### src/rtl/sc_pkg.sv
// Shared definitions for the stochastic stream controller.
//   sc_ctrl_state_t : controller FSM state encoding
//   stream_len()    : number of stream cycles for a given word width
//   MAX_KERNEL_LAT  : deepest supported kernel pipeline
package sc_pkg;

  typedef enum logic [2:0] {
    IDLE  = 3'd0,
    LOAD  = 3'd1,
    RUN   = 3'd2,
    DRAIN = 3'd3,
    DONE  = 3'd4
  } sc_ctrl_state_t;

  localparam int MAX_KERNEL_LAT = 15;

  function automatic int unsigned stream_len(input int unsigned width);
    return 32'd1 << width;
  endfunction

endpackage

### src/rtl/sc_stream_ctrl_ones_counter.sv
// sc_ones_counter: counts returned stochastic ones over the stream window.
// The window marker is delayed by KERNEL_LAT cycles so that it lines up with
// the kernel output.
//   clk, reset : clock, async active-low reset
//   clr        : clear the count (start of a new stream)
//   win        : stream window marker (sc_bit_valid)
//   sc_in      : stochastic bit returned by the kernel
//   count      : ones count, WIDTH+1 bits so a full stream of ones fits
//   busy       : window still active or still travelling through the delay
module sc_ones_counter #(
  parameter int WIDTH      = 8,
  parameter int KERNEL_LAT = 0
) (
  input  logic             clk,
  input  logic             reset,
  input  logic             clr,
  input  logic             win,
  input  logic             sc_in,
  output logic [WIDTH:0]   count,
  output logic             busy
);

  logic cnt_en;

  if (KERNEL_LAT == 0) begin : g_nolat
    assign cnt_en = win;
    assign busy   = win;
  end else begin : g_lat
    logic [KERNEL_LAT-1:0] sr;

    always_ff @(posedge clk or negedge reset) begin
      if (!reset) begin
        sr <= '0;
      end else begin
        sr[0] <= win;
        for (int i = 1; i < KERNEL_LAT; i++) sr[i] <= sr[i-1];
      end
    end

    assign cnt_en = sr[KERNEL_LAT-1];
    assign busy   = win | (|sr);
  end

  always_ff @(posedge clk or negedge reset) begin
    if (!reset) begin
      count <= '0;
    end else if (clr) begin
      count <= '0;
    end else if (cnt_en && sc_in) begin
      count <= count + (WIDTH+1)'(1);
    end
  end

endmodule

### src/rtl/sc_stream_ctrl.sv
// sc_stream_ctrl: one stream lane of the stochastic Sobel datapath.
// Restarts and steps an added-zero LFSR, turns a binary value into a unipolar
// bitstream by comparison, counts the ones coming back from the kernel and
// returns the count through a valid/ready handshake.
//   clk, reset              : clock, async active-low reset
//   in_valid/in_ready/value : operand handshake (accepted only in IDLE)
//   lfsr_data               : current generator word
//   lfsr_enable/restart     : generator step / seed reload
//   sc_bit, sc_bit_valid    : registered stochastic bit and its window
//   sc_in                   : bit returned by the kernel (KERNEL_LAT later)
//   out_valid/out_ready     : result handshake
//   result                  : ones count, 0..2^WIDTH
// KERNEL_LAT must stay within 0..MAX_KERNEL_LAT.
//
// state | meaning
// IDLE  | waiting for an operand, in_ready high
// LOAD  | one cycle, generator reloads its seed
// RUN   | 2^WIDTH cycles of bit generation, generator stepping
// DRAIN | waiting for the delayed count window to close
// DONE  | result offered until out_ready
module sc_stream_ctrl
  import sc_pkg::*;
#(
  parameter int WIDTH      = 8,
  parameter int KERNEL_LAT = 0
) (
  input  logic             clk,
  input  logic             reset,
  input  logic             in_valid,
  output logic             in_ready,
  input  logic [WIDTH-1:0] value,
  input  logic [WIDTH-1:0] lfsr_data,
  output logic             lfsr_enable,
  output logic             lfsr_restart,
  output logic             sc_bit,
  output logic             sc_bit_valid,
  input  logic             sc_in,
  output logic             out_valid,
  input  logic             out_ready,
  output logic [WIDTH:0]   result
);

  sc_ctrl_state_t   state;
  logic [WIDTH-1:0] value_q;
  logic [WIDTH-1:0] cyc;
  logic [WIDTH:0]   count;
  logic             busy;
  logic             clr;

  // Count clears on the accepting edge, so DONE of the previous stream
  // keeps its result visible until a new operand is taken.
  assign clr = (state == IDLE) && in_valid;

  sc_ones_counter #(
    .WIDTH      (WIDTH),
    .KERNEL_LAT (KERNEL_LAT)
  ) u_ones_counter (
    .clk   (clk),
    .reset (reset),
    .clr   (clr),
    .win   (sc_bit_valid),
    .sc_in (sc_in),
    .count (count),
    .busy  (busy)
  );

  always_ff @(posedge clk or negedge reset) begin
    if (!reset) begin
      state        <= IDLE;
      in_ready     <= 1'b1;
      lfsr_enable  <= 1'b0;
      lfsr_restart <= 1'b0;
      sc_bit       <= 1'b0;
      sc_bit_valid <= 1'b0;
      out_valid    <= 1'b0;
      result       <= '0;
      value_q      <= '0;
      cyc          <= '0;
    end else begin
      case (state)
        IDLE: begin
          if (in_valid) begin
            value_q      <= value;
            in_ready     <= 1'b0;
            lfsr_restart <= 1'b1;
            state        <= LOAD;
          end
        end
        LOAD: begin
          lfsr_restart <= 1'b0;
          lfsr_enable  <= 1'b1;
          cyc          <= '0;
          state        <= RUN;
        end
        RUN: begin
          sc_bit       <= (value_q > lfsr_data);
          sc_bit_valid <= 1'b1;
          cyc          <= cyc + WIDTH'(1);
          // All-ones cyc is the last of the 2^WIDTH stream cycles.
          if (&cyc) begin
            lfsr_enable <= 1'b0;
            state       <= DRAIN;
          end
        end
        DRAIN: begin
          sc_bit       <= 1'b0;
          sc_bit_valid <= 1'b0;
          // busy covers sc_bit_valid itself, so the first DRAIN edge never
          // finishes: the last stream bit is still being counted.
          if (!busy) begin
            result    <= count;
            out_valid <= 1'b1;
            state     <= DONE;
          end
        end
        DONE: begin
          if (out_ready) begin
            out_valid <= 1'b0;
            in_ready  <= 1'b1;
            state     <= IDLE;
          end
        end
        default: state <= IDLE;
      endcase
    end
  end

endmodule

### config.mk
export PLATFORM = ihp-sg13g2
export DESIGN_NAME = sc_stream_ctrl
export DESIGN_NICKNAME = d
export VERILOG_FILES = /design/src/rtl/sc_pkg.sv /design/src/rtl/sc_stream_ctrl_ones_counter.sv /design/src/rtl/sc_stream_ctrl.sv
export SDC_FILE = /design/constraint.sdc
export NUM_CORES = 1
export LEC_CHECK = 0
export BUFFER_PORTS_ARGS = -buffer_cell sg13g2_buf_4
export CORE_UTILIZATION = 46
export CTS_BUF_LIST = sg13g2_buf_4 sg13g2_buf_8
export CTS_CLUSTER_SIZE = 5
export DETAILED_ROUTE_END_ITERATION = 10
export GPL_ROUTABILITY_DRIVEN = 0
export PLACE_DENSITY = 0.77
export SLEW_MARGIN = 20
export SYNTH_ARGS = -nofsm -noshare
export SYNTH_HDL_FRONTEND = slang
export SYNTH_SLANG_ARGS = --single-unit
### constraint.sdc
create_clock -name clk -period 2.6 [get_ports clk]
set_input_delay 0 -clock clk [delete_from_list [all_inputs] [get_ports clk]]
set_output_delay 0 -clock clk [all_outputs]
set_load 0.01 [all_outputs]
== After elaboration in Yosys (flattened, before gate mapping) ==
Cells that the tools add are included.

* Bits in registers: 43
* Latch bits: 0
* Bits in writable memories: 0
* ROM bits: 0
* Output and inout bits: 15
* Memories kept: 0

* Add/sub/neg operators: 2
* Multipliers: 0
* Div/mod/pow operators: 0
* Order comparisons: 1
* Equal/unequal tests: 8
* Shifts and indexed selects: 0
* Multiplexer cells: 20
* Bitwise gates (word level): 1
* Reductions and logical operators: 17

{| class="wikitable"
|+ Operators by type and width
! operator !! number
|-
| $mux W9 || 2
|-
| $pmux W8 S2 || 1
|-
| $pmux W3 S5 || 1
|-
| $mux W3 || 4
|-
| $pmux W1 S2 || 6
|-
| $reduce_bool A2 Y1 || 6
|-
| $add A9 B1 Y9 const B || 1
|-
| $add A8 B1 Y8 const B || 1
|-
| $gt A8 B8 Y1 || 1
|-
| $ne A2 B2 Y1 const B || 4
|-
| $reduce_and A2 Y1 || 4
|-
| $reduce_and A8 Y1 || 1
|-
| $eq A3 B2 Y1 const B || 2
|-
| $mux W1 || 6
|-
| $reduce_and A3 Y1 || 2
|-
| $reduce_and A4 Y1 || 1
|-
| $eq A3 B1 Y1 const B || 1
|-
| $eq A3 B3 Y1 const B || 1
|-
| $logic_not A3 Y1 || 1
|-
| $logic_and A1 B1 Y1 || 2
|-
| $not A1 Y1 || 1
|}

== Longest topological paths before layout ==
Gate-level depths: netlist of run 1.

* Depth after elaboration: 3
* Depth in mapped cells: 7

== By module ==
Synthesis of run 1 repeated with hierarchy kept, for this count alone.

* Cell total of the unflattened synthesis: 233
* Area, all modules: 4067.7 um^2

{| class="wikitable"
|+ By module, submodules not included
! module !! instances !! cells each !! area each (um^2) !! sequential area each (um^2)
|-
| sc_stream_ctrl || 1 || 186 || 3236.7 || 1665.6
|-
| sc_ones_counter || 1 || 47 || 831.0 || 440.9
|}

== Worst setup path after synthesis of run 1 ==
No wires, ideal clock.

* Path kind: register to register
* From: register sc_bit_valid
* To: register u_ones_counter.count[8]
* Setup time: 120 ps
* Arrival: 913 ps
* Required time: 2480 ps
* Setup slack: 1566 ps
* Stages on the path, launching flop included: 6
* Cells stage by stage: dfrbpq_1 and4_2 nand4_1 nor3_2 xnor2_1 nor2_1

* Word-level cells in the longest chain between the ends: 2

{| class="wikitable"
|+ RTL lines
! what !! RTL line !! source
|-
| from (decl) || sc_stream_ctrl.sv:36 || <nowiki>output logic sc_bit_valid,</nowiki>
|-
| from (signal assigned) || sc_stream_ctrl.sv:74 || <nowiki>sc_bit_valid <= 1'b0;</nowiki>
|-
| from (signal assigned) || sc_stream_ctrl.sv:97 || <nowiki>sc_bit_valid <= 1'b1;</nowiki>
|-
| from (signal assigned) || sc_stream_ctrl.sv:107 || <nowiki>sc_bit_valid <= 1'b0;</nowiki>
|-
| $logic_and A1 B1 Y1 || sc_stream_ctrl_ones_counter.sv:49 || <nowiki>end else if (cnt_en && sc_in) begin</nowiki>
|-
| $reduce_bool A2 Y1 (no line) || -- ||
|-
| to (signal assigned) || sc_stream_ctrl_ones_counter.sv:50 || <nowiki>count <= count + (WIDTH+1)'(1);</nowiki>
|-
| to (decl) || sc_stream_ctrl_ones_counter.sv:19 || <nowiki>output logic [WIDTH:0] count,</nowiki>
|}

No other way between the ends.
A chain may end at the register's enable or synchronous reset.

== Worst setup path in the final report of run 1 ==
* From: input in_valid
* To: register value_q[6]

* Word-level cells in the longest chain between the ends: 1

{| class="wikitable"
|+ RTL lines
! what !! RTL line !! source
|-
| from (decl) || sc_stream_ctrl.sv:29 || <nowiki>input logic in_valid,</nowiki>
|-
| $reduce_and A2 Y1 (no line) || -- ||
|-
| to (signal assigned) || sc_stream_ctrl.sv:83 || <nowiki>value_q <= value;</nowiki>
|-
| to (decl) || sc_stream_ctrl.sv:44 || <nowiki>logic [WIDTH-1:0] value_q;</nowiki>
|}

No other way between the ends.

==> results of run 1 <==
-- final cells by class --
type | instances | area, um2
multi-input combinational | 158 | 1628
fill | 443 | 3582
timing repair buffer | 62 | 803.8
sequential | 43 | 2107
inverter | 14 | 83.46
clock buffer | 9 | 130.6
clock inverter | 5 | 27.22
-- registers in the layout (all words and copies together) (netlist names) --
name	count
sc_bit_valid	1
lfsr_restart	1
in_ready	1
u_ones_counter.count	9
cyc	8
value_q	8
sc_bit	1
lfsr_enable	1
state	3
result	9
out_valid	1
-- path summary, 6_finish.rpt --
path / endpoint / slack [ps] / startpoint / cells past startpoint
worst max-delay path: value_q[6]$_DFFE_PN0P_ / 1280 / in_valid / 6
worst min-delay path: u_ones_counter.count[0]$_DFFE_PN0P_ / 20 / sc_in / 4
worst max register to register: value_q[6]$_DFFE_PN0P_ / 1300 / state[1]$_DFFE_PN0P_ / 3
worst min register to register: result[7]$_DFFE_PN0P_ / 290 / result[7]$_DFFE_PN0P_ / 2
max in group asynchronous: u_ones_counter.count[5]$_DFFE_PN0P_ / 1610 / reset / 5
min in group asynchronous: out_valid$_DFFE_PN0P_ / 350 / reset / 2
-- critical path, delay by kind of cell --
kind,cells,cell delay (ps)
multiplexers,1,210
AND/OR/NAND/NOR,1,410
buffers and inverters,4,810
-- routing by layer --
| layer | global-route usage (%) | vias to the layer above | part of all wire (%) |
|---|---|---|---|
| Metal1 | - | 935 | - |
| Metal2 | 16.17 | 777 | 58 |
| Metal3 | 8.809 | 16 | 41 |
| Metal4 | 0.05889 | 0 | 1.1 |
| Metal5 | 0 | - | 0 |
-- power groups by stage --
stage | clock, W | sequential [W] | combinational, W
4_1_cts | 0.000292 | 0.00129 | 0.000584
5_1_grt | 0.000317 | 0.00131 | 0.000654
3_3_place_gp | 0 | 0.00129 | 0.000556
3_5_place_dp | 0 | 0.00130 | 0.000568
6_report | 0.000285 | 0.00129 | 0.000580
2_1_floorplan | 0 | 0.00126 | 0.000434
-- repair_timing --
action / 4_1_cts / 5_1_grt
endpoints found under the setup margin: 0 / 0
hold buffers: 11 / 0
hold endpoints to repair: 13 / 0
-- cells in the mapped netlist --
cell	number
inv_4	1
nor2b_1	4
nor3_1	7
nor4_1	2
buf_2	4
nand2b_1	4
o21ai_1	28
xor2_1	6
xnor2_1	8
a21o_1	2
nor3_2	1
a22oi_1	6
buf_4	1
mux2_1	14
nand4_1	4
nor4_2	1
and4_1	1
buf_8	2
buf_1	3
inv_2	1
and4_2	1
nand3b_1	1
nor2_1	26
nand2_1	15
dfrbpq_1	43
and2_1	2
inv_1	12
nand3_1	6
a21oi_1	18
or2_1	1
-- logic make-up after synthesis --
group                  after synthesis  share of synthesized area [%]
AND/OR/NAND/NOR                     76                          16.82
AO/OA/AOI/OAI                       54                          12.90
flip-flops                          43                          53.51
buffers and inverters               24                          5.162
XOR/XNOR                            14                          5.162
multiplexers                        14                          6.452
-- layout by cell type (no fill, tap or decap) --
master         netlist  layout
a21o_1               2       2
a21oi_1             18      18
a22oi_1              6       6
and2_1               2       2
and4_1               1       1
and4_2               1       1
buf_1                3      16
buf_4                1      44
dfrbpq_1            43      43
dlygate4sd3_1        0      11
inv_1               12      17
inv_2                1       1
inv_4                1       1
mux2_1              14      14
nand2_1             15      15
nand2b_1             4       4
nand3_1              6       6
nand3b_1             1       1
nand4_1              4       4
nor2_1              26      26
nor2b_1              4       4
nor3_1               7       7
nor3_2               1       1
nor4_1               2       2
nor4_2               1       1
o21ai_1             28      28
or2_1                1       1
xnor2_1              8       8
xor2_1               6       6
-- stage by stage --
stage	power, W	utilization [%]
after floorplan	0.001697	-
after global placement	0.001848	53.13
after detailed placement	0.001868	53.13
after CTS	0.002166	57.16
after global routing	0.002282	57.16
final	0.002154	57.16
==> metrics.csv, run 1 <==
metric;value;unit
vias;1728;
fin_ws;1284;ps
cpMaxStageDelayCell;nor4_1;
core_area;8361;um2
tns;0;ps
status;finished, final reports clean;
drtIter0Drc;125;
final-setup-viol-count;0;
routedLengthmetal2;3845;um
clk_latency;230;ps
antenna_cells;0;
grt_pass1_wl;11010;um
required;2710;ps
drive_gt1_share;16.84;%
maxSlewHeadroom;81.92;%
drv_fanout;0;
worstPathMaxFanout;7;
yosysTopAreaCell;dfrbpq_1;
syn_inst;225;
clkPwrFrac;13.2;%
pwr-share-seq;59.8;%
synth_top_area_share;53.51;%
clockRootBuffer;buf_4;
cap_violations;0;
cts_max_level;3;
antenna_found_initial;0;
fp-row-count;24;
worstMarginPinSlew;453.4;ps
die_h;127.5;um
drtPass1Iterations;4;
die_w;127.5;um
fin_skew;5.036;ps
cts_max_path_buffers;2;
max_freq;759.6;MHz
synthTopCellsByArea;dfrbpq_1, mux2_1, o21ai_1;
hold_viol;0;
grt_max_degree;9;
path_cells;dlygate4sd3_1 -> buf_4 -> inv_1 -> nor4_1 -> buf_1 -> mux2_1;
cts_buffers;9;
worstSetupPathType;input port to flop;
ys_seq_area_share;53.51;%
place_inst;266;
vias_per_cell;5.938;
io_buffers;35;
wl_metal3;2711;um
swShare;26.58;%
postSynthAreaPerCell;17.50;um2
internal-power;0.001581;W
routedWlPerCell;22.78;um
grt_pass1_vias;1844;
start_util;47.09;%
holdWs;21.97;ps
combPwrFrac;26.9;%
power.leakage;255.0;nW
startpoint_type;input port;
finalNonFillerCells;291;
gr-usage-all-layers;6.033;%
cts.sinks;43;
nets;309;
dpl_cell_area;4442;um2
dp_hpwl;5017;um
fin_area;4779;um2
drv_slew;0;
cp-end-kind;flop;
cts_setup_buffers;0;
netlist_area;3937;um2
tap_cells;0;
crit_path_max_incr_delay;410;ps
wl_metal4;73;um
synth.distinct_cells;30;
post-route-period-util;50.63;%
p_per_area;450.6;nW/um2
peakVddDrop;3.433;mV
ant_nets;0;
routed_wl;6630;um
cts_tree;built;
switching_power;0.0005725;W
post_cts_resized;0;
area_delta_synth_final;21.38;%
drc;0;
min_period;1316;ps
rsz0062_at_grt;false;
yosysWarnings;1;
dieArea;16260;um2
synth-seq-cells;43;
grt-ovfl-total;0;
synth.net_count;246;
pre_cts_ws;1306;ps
clk_pin_slew;40;ps
critPathArrivalTime;1430;ps
hold_path.class;input port to flop;
ioPinCount;36;
(Power assumes the default switching activity.)
==> inputs of run 2 (changes only) <==
Settings changed: ABC_AREA from default to 1, PLACE_DENSITY 0.77 to 0.8.
Clock period 2.6 ns to 1.2 ns, I/O delays scaled along.
==> run 2 against run 1 <==
Largest cell class unchanged. Core utilization increased by 2.9 points. Clock skew about the same. First-iteration DRC count fell by 34%. Power increased by 110%. Register-to-register slack got worse by 1100 ps. Highest routed layer is now Metal5. Sequential share of layout area is 0.66 points higher. Global-route usage grew 0.12 points. Sequential cell count unchanged. Routed wire length shrank 2.9%. Final cell count rose by 6.5%. Largest power group unchanged. Hold slack improved by 36 ps.
==> metrics.csv, run 2 <==
metric;value;unit;change
synth_comb_area_leader;simple AND/OR/NAND/NOR gates;;unchanged
cts.sinks;43;;unchanged
drv_fanout;0;;unchanged
ant_nets;0;;unchanged
worstMarginPinSlew;228.9;ps;was 453.4 ps
worstSetupPathType;flop to flop;;was input port to flop
holdPathEnd;u_ones_counter.count[0]$_DFFE_PN0P_;;unchanged
final-setup-viol-count;0;;unchanged
synth.distinct_cells;28;;was 30
grt_pass1_vias;1774;;was 1844
nets;328;;was 309
synth_common_cells;dfrbpq_1, nand2_1, nor2_1;;was dfrbpq_1, o21ai_1, nor2_1
top_regs;result x9, u_ones_counter.count x9;;unchanged
path_cells;inv_2 -> nor2_2 -> inv_2 -> nor2_1 -> nand2_2 -> buf_4 -> mux2_1;;was dlygate4sd3_1 -> buf_4 -> inv_1 -> nor4_1 -> buf_1 -> mux2_1
antenna_cells;0;;unchanged
yosysWarnings;1;;unchanged
maxSlewHeadroom;90.87;%;was 81.92%
gr-usage-all-layers;6.157;%;was 6.033%
drive_gt1_share;21.94;%;was 16.84%
fin_skew;4.848;ps;was 5.036 ps
max_freq;966.5;MHz;
finalNonFillerCells;310;;was 291
r2r_slack;170;ps;was 1300 ps
cts_setup_buffers;0;;unchanged
place_inst;286;;was 266
clk_pin_slew;40;ps;about the same
start_util;48.29;%;was 47.09%
cap_violations;0;;unchanged
rr_endpoint;result[6]$_DFFE_PN0P_;;was value_q[6]$_DFFE_PN0P_
synthSimpleGateAreaFrac;26.05;%;was 16.82%
worstPathMaxFanout;8;;was 7
post-synth-top-count-cell;dfrbpq_1;;unchanged
vias_per_cell;5.500;;was 5.938
dpl_cell_area;4387;um2;was 4442 um2
muxShareOfSynthArea;3.400;%;was 6.452%
cts_buffers;9;;unchanged
holdPathStages;5;;was 4
final_cell_mix;buf_4, dfrbpq_1, inv_1, nand2_1, nor2_1;;was buf_4, dfrbpq_1, o21ai_1, nor2_1, a21oi_1
netlist_area;3788;um2;was 3937 um2
clockRootBuffer;buf_4;;unchanged
area_delta_synth_final;24.28;%;was 21.38%
synth_top_area_share;55.60;%;was 53.51%
postSynthAreaPerCell;15.85;um2;was 17.50 um2
combPwrFrac;27.1;%;was 26.9%
ioPinCount;36;;unchanged
p_per_area;954.6;nW/um2;was 450.6 nW/um2
fp-row-count;23;;was 24
post-route-period-util;86.22;%;
cpMaxStageDelayCell;dfrbpq_1;;was nor4_1
yosysTopAreaCell;dfrbpq_1;;unchanged
grt-ovfl-total;0;;unchanged
synth.net_count;260;;was 246
drtIter0Drc;82;;was 125
cts_tree;built;;unchanged
swShare;25.48;%;was 26.58%
min_period;1035;ps;
drv_slew;0;;unchanged
die_w;125.8;um;was 127.5 um
r2r-start;state[1]$_DFFE_PN0P_;;unchanged
critPathArrivalTime;1150;ps;was 1430 ps
synth_xor_area_share;1.533;%;was 5.162%
final_common_cell;buf_4;;unchanged
r2r_cells;7;;was 3
routedWlPerCell;20.78;um;was 22.78 um
startpoint_type;flop;;was input port
ys_seq_area_share;55.60;%;was 53.51%
peakVddDrop;6.982;mV;was 3.433 mV
clkPwrFrac;13.5;%;was 13.2%
tap_cells;0;;unchanged
vias;1705;;was 1728
drtPass1Iterations;4;;unchanged
synthTopCellsByArea;dfrbpq_1, nand2_1, nor2_1;;was dfrbpq_1, mux2_1, o21ai_1
critical-path-top-delay-family;simple AND/OR/NAND/NOR gates;;was buffers and inverters
fin_ws;165.4;ps;was 1284 ps
dieArea;15810;um2;was 16260 um2
antenna_found_initial;0;;unchanged
hold_path.class;input port to flop;;unchanged
die_h;125.8;um;was 127.5 um
grt_pass1_wl;10620;um;was 11010 um
grt_max_degree;9;;unchanged
hold_viol;0;;unchanged
drc;0;;unchanged
routed_wl;6441;um;was 6630 um
io_buffers;35;;unchanged
fin_area;4708;um2;was 4779 um2
fin_util;60.01;%;was 57.16%
core_area;7845;um2;was 8361 um2
synth-seq-cells;43;;unchanged
cts_max_level;3;;unchanged
crit_path_max_incr_delay;210;ps;was 410 ps
min_from;sc_in;;unchanged
critPathBufInv;3;;was 4
crit_top_cell;inv_2;;
syn_inst;239;;was 225
pre_cts_ws;179.9;ps;was 1306 ps
pwr-share-seq;59.4;%;was 59.8%
cp-end-kind;flop;;unchanged
switching_power;0.001145;W;was 0.0005725 W
tns;0;ps;unchanged
required;1310;ps;was 2710 ps
internal-power;0.003349;W;was 0.001581 W
dp_hpwl;5029;um;was 5017 um
cts_max_path_buffers;2;;unchanged
rsz0062_at_grt;false;;unchanged
synth-compound-area-share;7.327;%;was 12.90%
power.leakage;226.2;nW;was 255.0 nW
clk_latency;230;ps;about the same
synth_ff_type;dfrbpq_1;;unchanged
status;finished, final reports clean;;unchanged
## run 2: cell count changes after synthesis, moves of 7 or more
cell     change
inv_1       +20
mux2_1       -8
nand2_1     +18
nand2_2      +8
nor2_1       +7
o21ai_1     -12
## run 2: cells by family (layout without fill, tap and decap cells)
| kind of cell | Yosys count | after routing |
|---|---|---|
| and+or+nand+nor | 117 | 117 |
| DFF | 43 | 43 |
| muxes | 7 | 7 |
| buffers and inverters | 38 | 109 |
| xor gates and xnor gates | 4 | 4 |
| AOI/OAI and AO/OA | 30 | 30 |
## run 2: stage by stage
| step | power, W | hold slack [ps] |
|---|---|---|
| 5_1_grt | 0.004762 | 54.75 |
| 2_1_floorplan | 0.003426 | 78.98 |
| 3_3_place_gp | 0.003846 | 163.7 |
| 3_5_place_dp | 0.003900 | 177.6 |
| 6_report | 0.004495 | 58.01 |
| 4_1_cts | 0.004530 | 43.67 |
## run 2: worst max-delay path by stage
stage	startpoint	endpoint	cells past startpoint
finish	state[1]$_DFFE_PN0P_	result[6]$_DFFE_PN0P_	7
floorplan	sc_bit_valid$_DFFE_PN0P_	u_ones_counter.count[8]$_DFFE_PN0P_	7
global placement	state[1]$_DFFE_PN0P_	result[2]$_DFFE_PN0P_	7
CTS	state[0]$_DFFE_PN0P_	value_q[5]$_DFFE_PN0P_	5
global route	state[1]$_DFFE_PN0P_	result[4]$_DFFE_PN0P_	7
detailed placement	state[1]$_DFFE_PN0P_	result[6]$_DFFE_PN0P_	7
## run 2: power by group through the flow
stage	Combinational, W	Sequential (W)	Clock [W]
after floorplan	0.000757	0.00267	0
after global placement	0.00117	0.00268	0
after detailed placement	0.00120	0.00269	0
after CTS	0.00123	0.00267	0.000622
after global routing	0.00137	0.00270	0.000691
final	0.00122	0.00267	0.000607
## run 2: what timing repair did
action                                  4_1_cts  5_1_grt
gates resized for setup                       0        0
hold endpoints to repair                     15        0
endpoints found under the setup margin        0        0
hold buffers                                 10        0
## run 2: metal layers
layer	GRT usage (%)	share of wire [%]	up-vias	wire length, um
Metal5	0	0.062	-	4
Metal3	8.861	41	29	2620
Metal4	0.1811	2.4	2	154
Metal2	16.60	57	740	3663
Metal1	-	-	934	-
## run 2: layout make-up
| cell class | instances | area [um2] |
|---|---|---|
| fill | 414 | 3137 |
| sequential | 43 | 2107 |
| multi-input combinational | 158 | 1452 |
| timing repair buffer | 60 | 792.9 |
| inverter | 35 | 199.6 |
| clock buffer | 9 | 130.6 |
| clock inverter | 5 | 27.22 |
## run 2: worst reg2reg max path: stages (launching register included)
cell and delay, ps:
dfrbpq_1 210, inv_2 60, nor2_2 70, inv_2 50
nor2_1 100, nand2_2 150, buf_4 140, mux2_1 140
==> inputs of run 3 (changes only) <==
Clock period 1.2 ns to 0.85 ns, I/O delays scaled along.
==> run 3 against run 2 <==
The run now ends with negative setup slack unresolved. Global-route usage grew 0.40 points. Critical path depth increased by 1. Clock power is 45% higher. Worst setup slack worse by 310 ps. Power is 61% higher. First-iteration DRC count decreased by 26%. Via count grew 12%. Cell area increased by 15%. Register-to-register slack worse by 310 ps. Count of clock-buffer cells in the layout is the same. Sequential share of layout area fell by 5.6 points. Hold slack better by 41 ps.
==> metrics.csv, run 3 (synthesis results as in run 2) <==
metric;value;unit;change
status;finished with violations;;was finished, final reports clean
violations;negative setup slack;;
critPathArrivalTime;1100;ps;was 1150 ps
clk_latency;230;ps;about the same
min_period;991.0;ps;was 1035 ps
rr_endpoint;cyc[7]$_DFFE_PN0P_;;was result[6]$_DFFE_PN0P_
die_w;125.8;um;unchanged
worstPathMaxFanout;4;;was 8
grt_pass1_vias;1932;;was 1774
antenna_found_initial;0;;unchanged
clockRootBuffer;buf_4;;unchanged
area_delta_synth_final;42.58;%;was 24.28%
required;950;ps;was 1310 ps
cts_max_path_buffers;2;;unchanged
peakVddDrop;8.159;mV;was 6.982 mV
holdPathEnd;state[1]$_DFFE_PN0P_;;was u_ones_counter.count[0]$_DFFE_PN0P_
cap_violations;0;;unchanged
cts_buffers;9;;unchanged
clk_pin_slew;50;ps;was 40 ps
vias;1917;;was 1705
die_h;125.8;um;unchanged
grt-ovfl-total;0;;unchanged
fin_skew;7.554;ps;was 4.848 ps
hold_path.class;input port to flop;;unchanged
cp-end-kind;flop;;unchanged
ant_nets;0;;unchanged
rsz0062_at_grt;true;;was false
nets;375;;was 328
final_cell_mix;buf_4, buf_1, dfrbpq_1, inv_1, nand2_1;;was buf_4, dfrbpq_1, inv_1, nand2_1, nor2_1
grt_max_degree;9;;unchanged
core_area;7845;um2;unchanged
maxSlewHeadroom;92.77;%;was 90.87%
startpoint_type;flop;;unchanged
p_per_area;1338;nW/um2;was 954.6 nW/um2
drtPass1Iterations;4;;unchanged
r2r_slack;-140;ps;was 170 ps
worstSetupPathType;flop to flop;;unchanged
cts_max_level;3;;unchanged
drtIter0Drc;61;;was 82
routed_wl;7517;um;was 6441 um
tap_cells;0;;unchanged
drive_gt1_share;32.77;%;was 21.94%
max_freq;1009;MHz;was 966.5 MHz
drv_fanout;0;;unchanged
top_regs;result x9, u_ones_counter.count x9;;unchanged
hold_viol;0;;unchanged
vias_per_cell;5.370;;was 5.500
start_util;48.29;%;unchanged
gr-usage-all-layers;6.559;%;was 6.157%
place_inst;307;;was 286
min_from;in_valid;;was sc_in
routedWlPerCell;21.06;um;was 20.78 um
antenna_cells;0;;unchanged
ioPinCount;36;;unchanged
cts.sinks;43;;unchanged
dieArea;15810;um2;unchanged
gr-usage-metal3;9.923;%;was 8.861%
post-route-period-util;116.6;%;was 86.22%
cts_tree;built;;unchanged
power.leakage;194.2;nW;was 226.2 nW
grt_busiest_layer;Metal2;;unchanged
grt_use_metal4;0;%;was 0.1811%
io_buffers;35;;unchanged
dp_hpwl;5108;um;was 5029 um
final_common_cell;buf_4;;unchanged
fin_ws;-141.0;ps;was 165.4 ps
fillers;373;;was 414
r2r_cells;8;;was 7
fp-row-count;23;;unchanged
holdPathStages;4;;was 5
r2r-start;state[1]$_DFFE_PN0P_;;unchanged
use_metal2;17.24;%;was 16.60%
tns;-2484;ps;was 0 ps
worstMarginPinSlew;181.4;ps;was 228.9 ps
grt_pass1_wl;11560;um;was 10620 um
drv_slew;0;;unchanged
drc;0;;unchanged
finalNonFillerCells;357;;was 310
final-setup-viol-count;41;;was 0
## run 3: cell count changes in the layout (fill, tap and decap cells not counted), moves of 5 or more
cell     change
buf_1       +31
nor2_1      -11
nor2_2      +11
buf_8        +8
a21oi_1      -6
a21oi_2      +6
nor3_1       -6
nor3_2       +6
buf_2        +5
## run 3: layout make-up
type,instances,area [um2],share of cell area [%]
clock buffer,9,130.6,2.419
clock inverter,5,27.22,0.5039
inverter,35,223.2,4.132
multi-input combinational,158,1582,29.29
sequential,43,2112,39.10
timing repair buffer,107,1326,24.55
## run 3: how the worst max path moves through the flow
| stage | from | end | slack [ps] | cells past startpoint |
|---|---|---|---|---|
| finish | state[1]$_DFFE_PN0P_ | cyc[7]$_DFFE_PN0P_ | -140 | 8 |
| global route | cyc[1]$_DFFE_PN0P_ | lfsr_enable$_DFFE_PN0P_ | -220 | 8 |
| CTS | u_ones_counter.count[2]$_DFFE_PN0P_ | u_ones_counter.count[8]$_DFFE_PN0P_ | -70 | 7 |
| detailed placement | u_ones_counter.count[2]$_DFFE_PN0P_ | u_ones_counter.count[8]$_DFFE_PN0P_ | -70 | 7 |
| global placement | u_ones_counter.count[2]$_DFFE_PN0P_ | u_ones_counter.count[8]$_DFFE_PN0P_ | -20 | 7 |
| floorplan | sc_bit_valid$_DFFE_PN0P_ | u_ones_counter.count[8]$_DFFE_PN0P_ | -30 | 7 |
## run 3: critical path: stages, from the launching register on
cell	delay (ps)
dfrbpq_2	210
inv_4	30
nor2_2	80
inv_2	70
nor2_2	110
buf_1	120
nand2_1	100
nand2_2	60
nor2b_1	100
## run 3: stage by stage
stage | instance area (um2) | worst slack [ps] | total power (W) | hold WS (ps) | utilization, %
finish | 5401 | -141.0 | 0.007229 | 99.04 | 68.85
floorplan | 3788 | -34.05 | 0.004836 | 78.98 | -
global route | 5401 | -216.1 | 0.007618 | 112.6 | 68.85
global placement | 4585 | -17.80 | 0.005594 | 162.4 | 58.44
detailed placement | 4585 | -73.52 | 0.005661 | 174.9 | 58.44
CTS | 5073 | -68.98 | 0.006739 | 71.17 | 64.66
## run 3: what timing repair did
action                                  CTS  global route
pin swaps                                 3            19
hold buffers                             10             0
endpoints found under the setup margin   23            42
hold endpoints to repair                 14             0
setup buffers                            16            16
resized for setup                        14            42
## run 3: routing by layer
layer	vias to the layer above	wire [um]
Metal5	-	2
Metal4	2	126
Metal3	30	3086
Metal2	853	4302
Metal1	1032	-
## run 3: power breakdown
| group | internal, W | total, W | switching, W |
|---|---|---|---|
| Sequential | 0.00353 | 0.00374 | 0.000208 |
| Combinational | 0.00134 | 0.00261 | 0.00127 |
| Clock | 0.000407 | 0.000882 | 0.000475 |
| Total | 0.00527 | 0.00723 | 0.00196 |
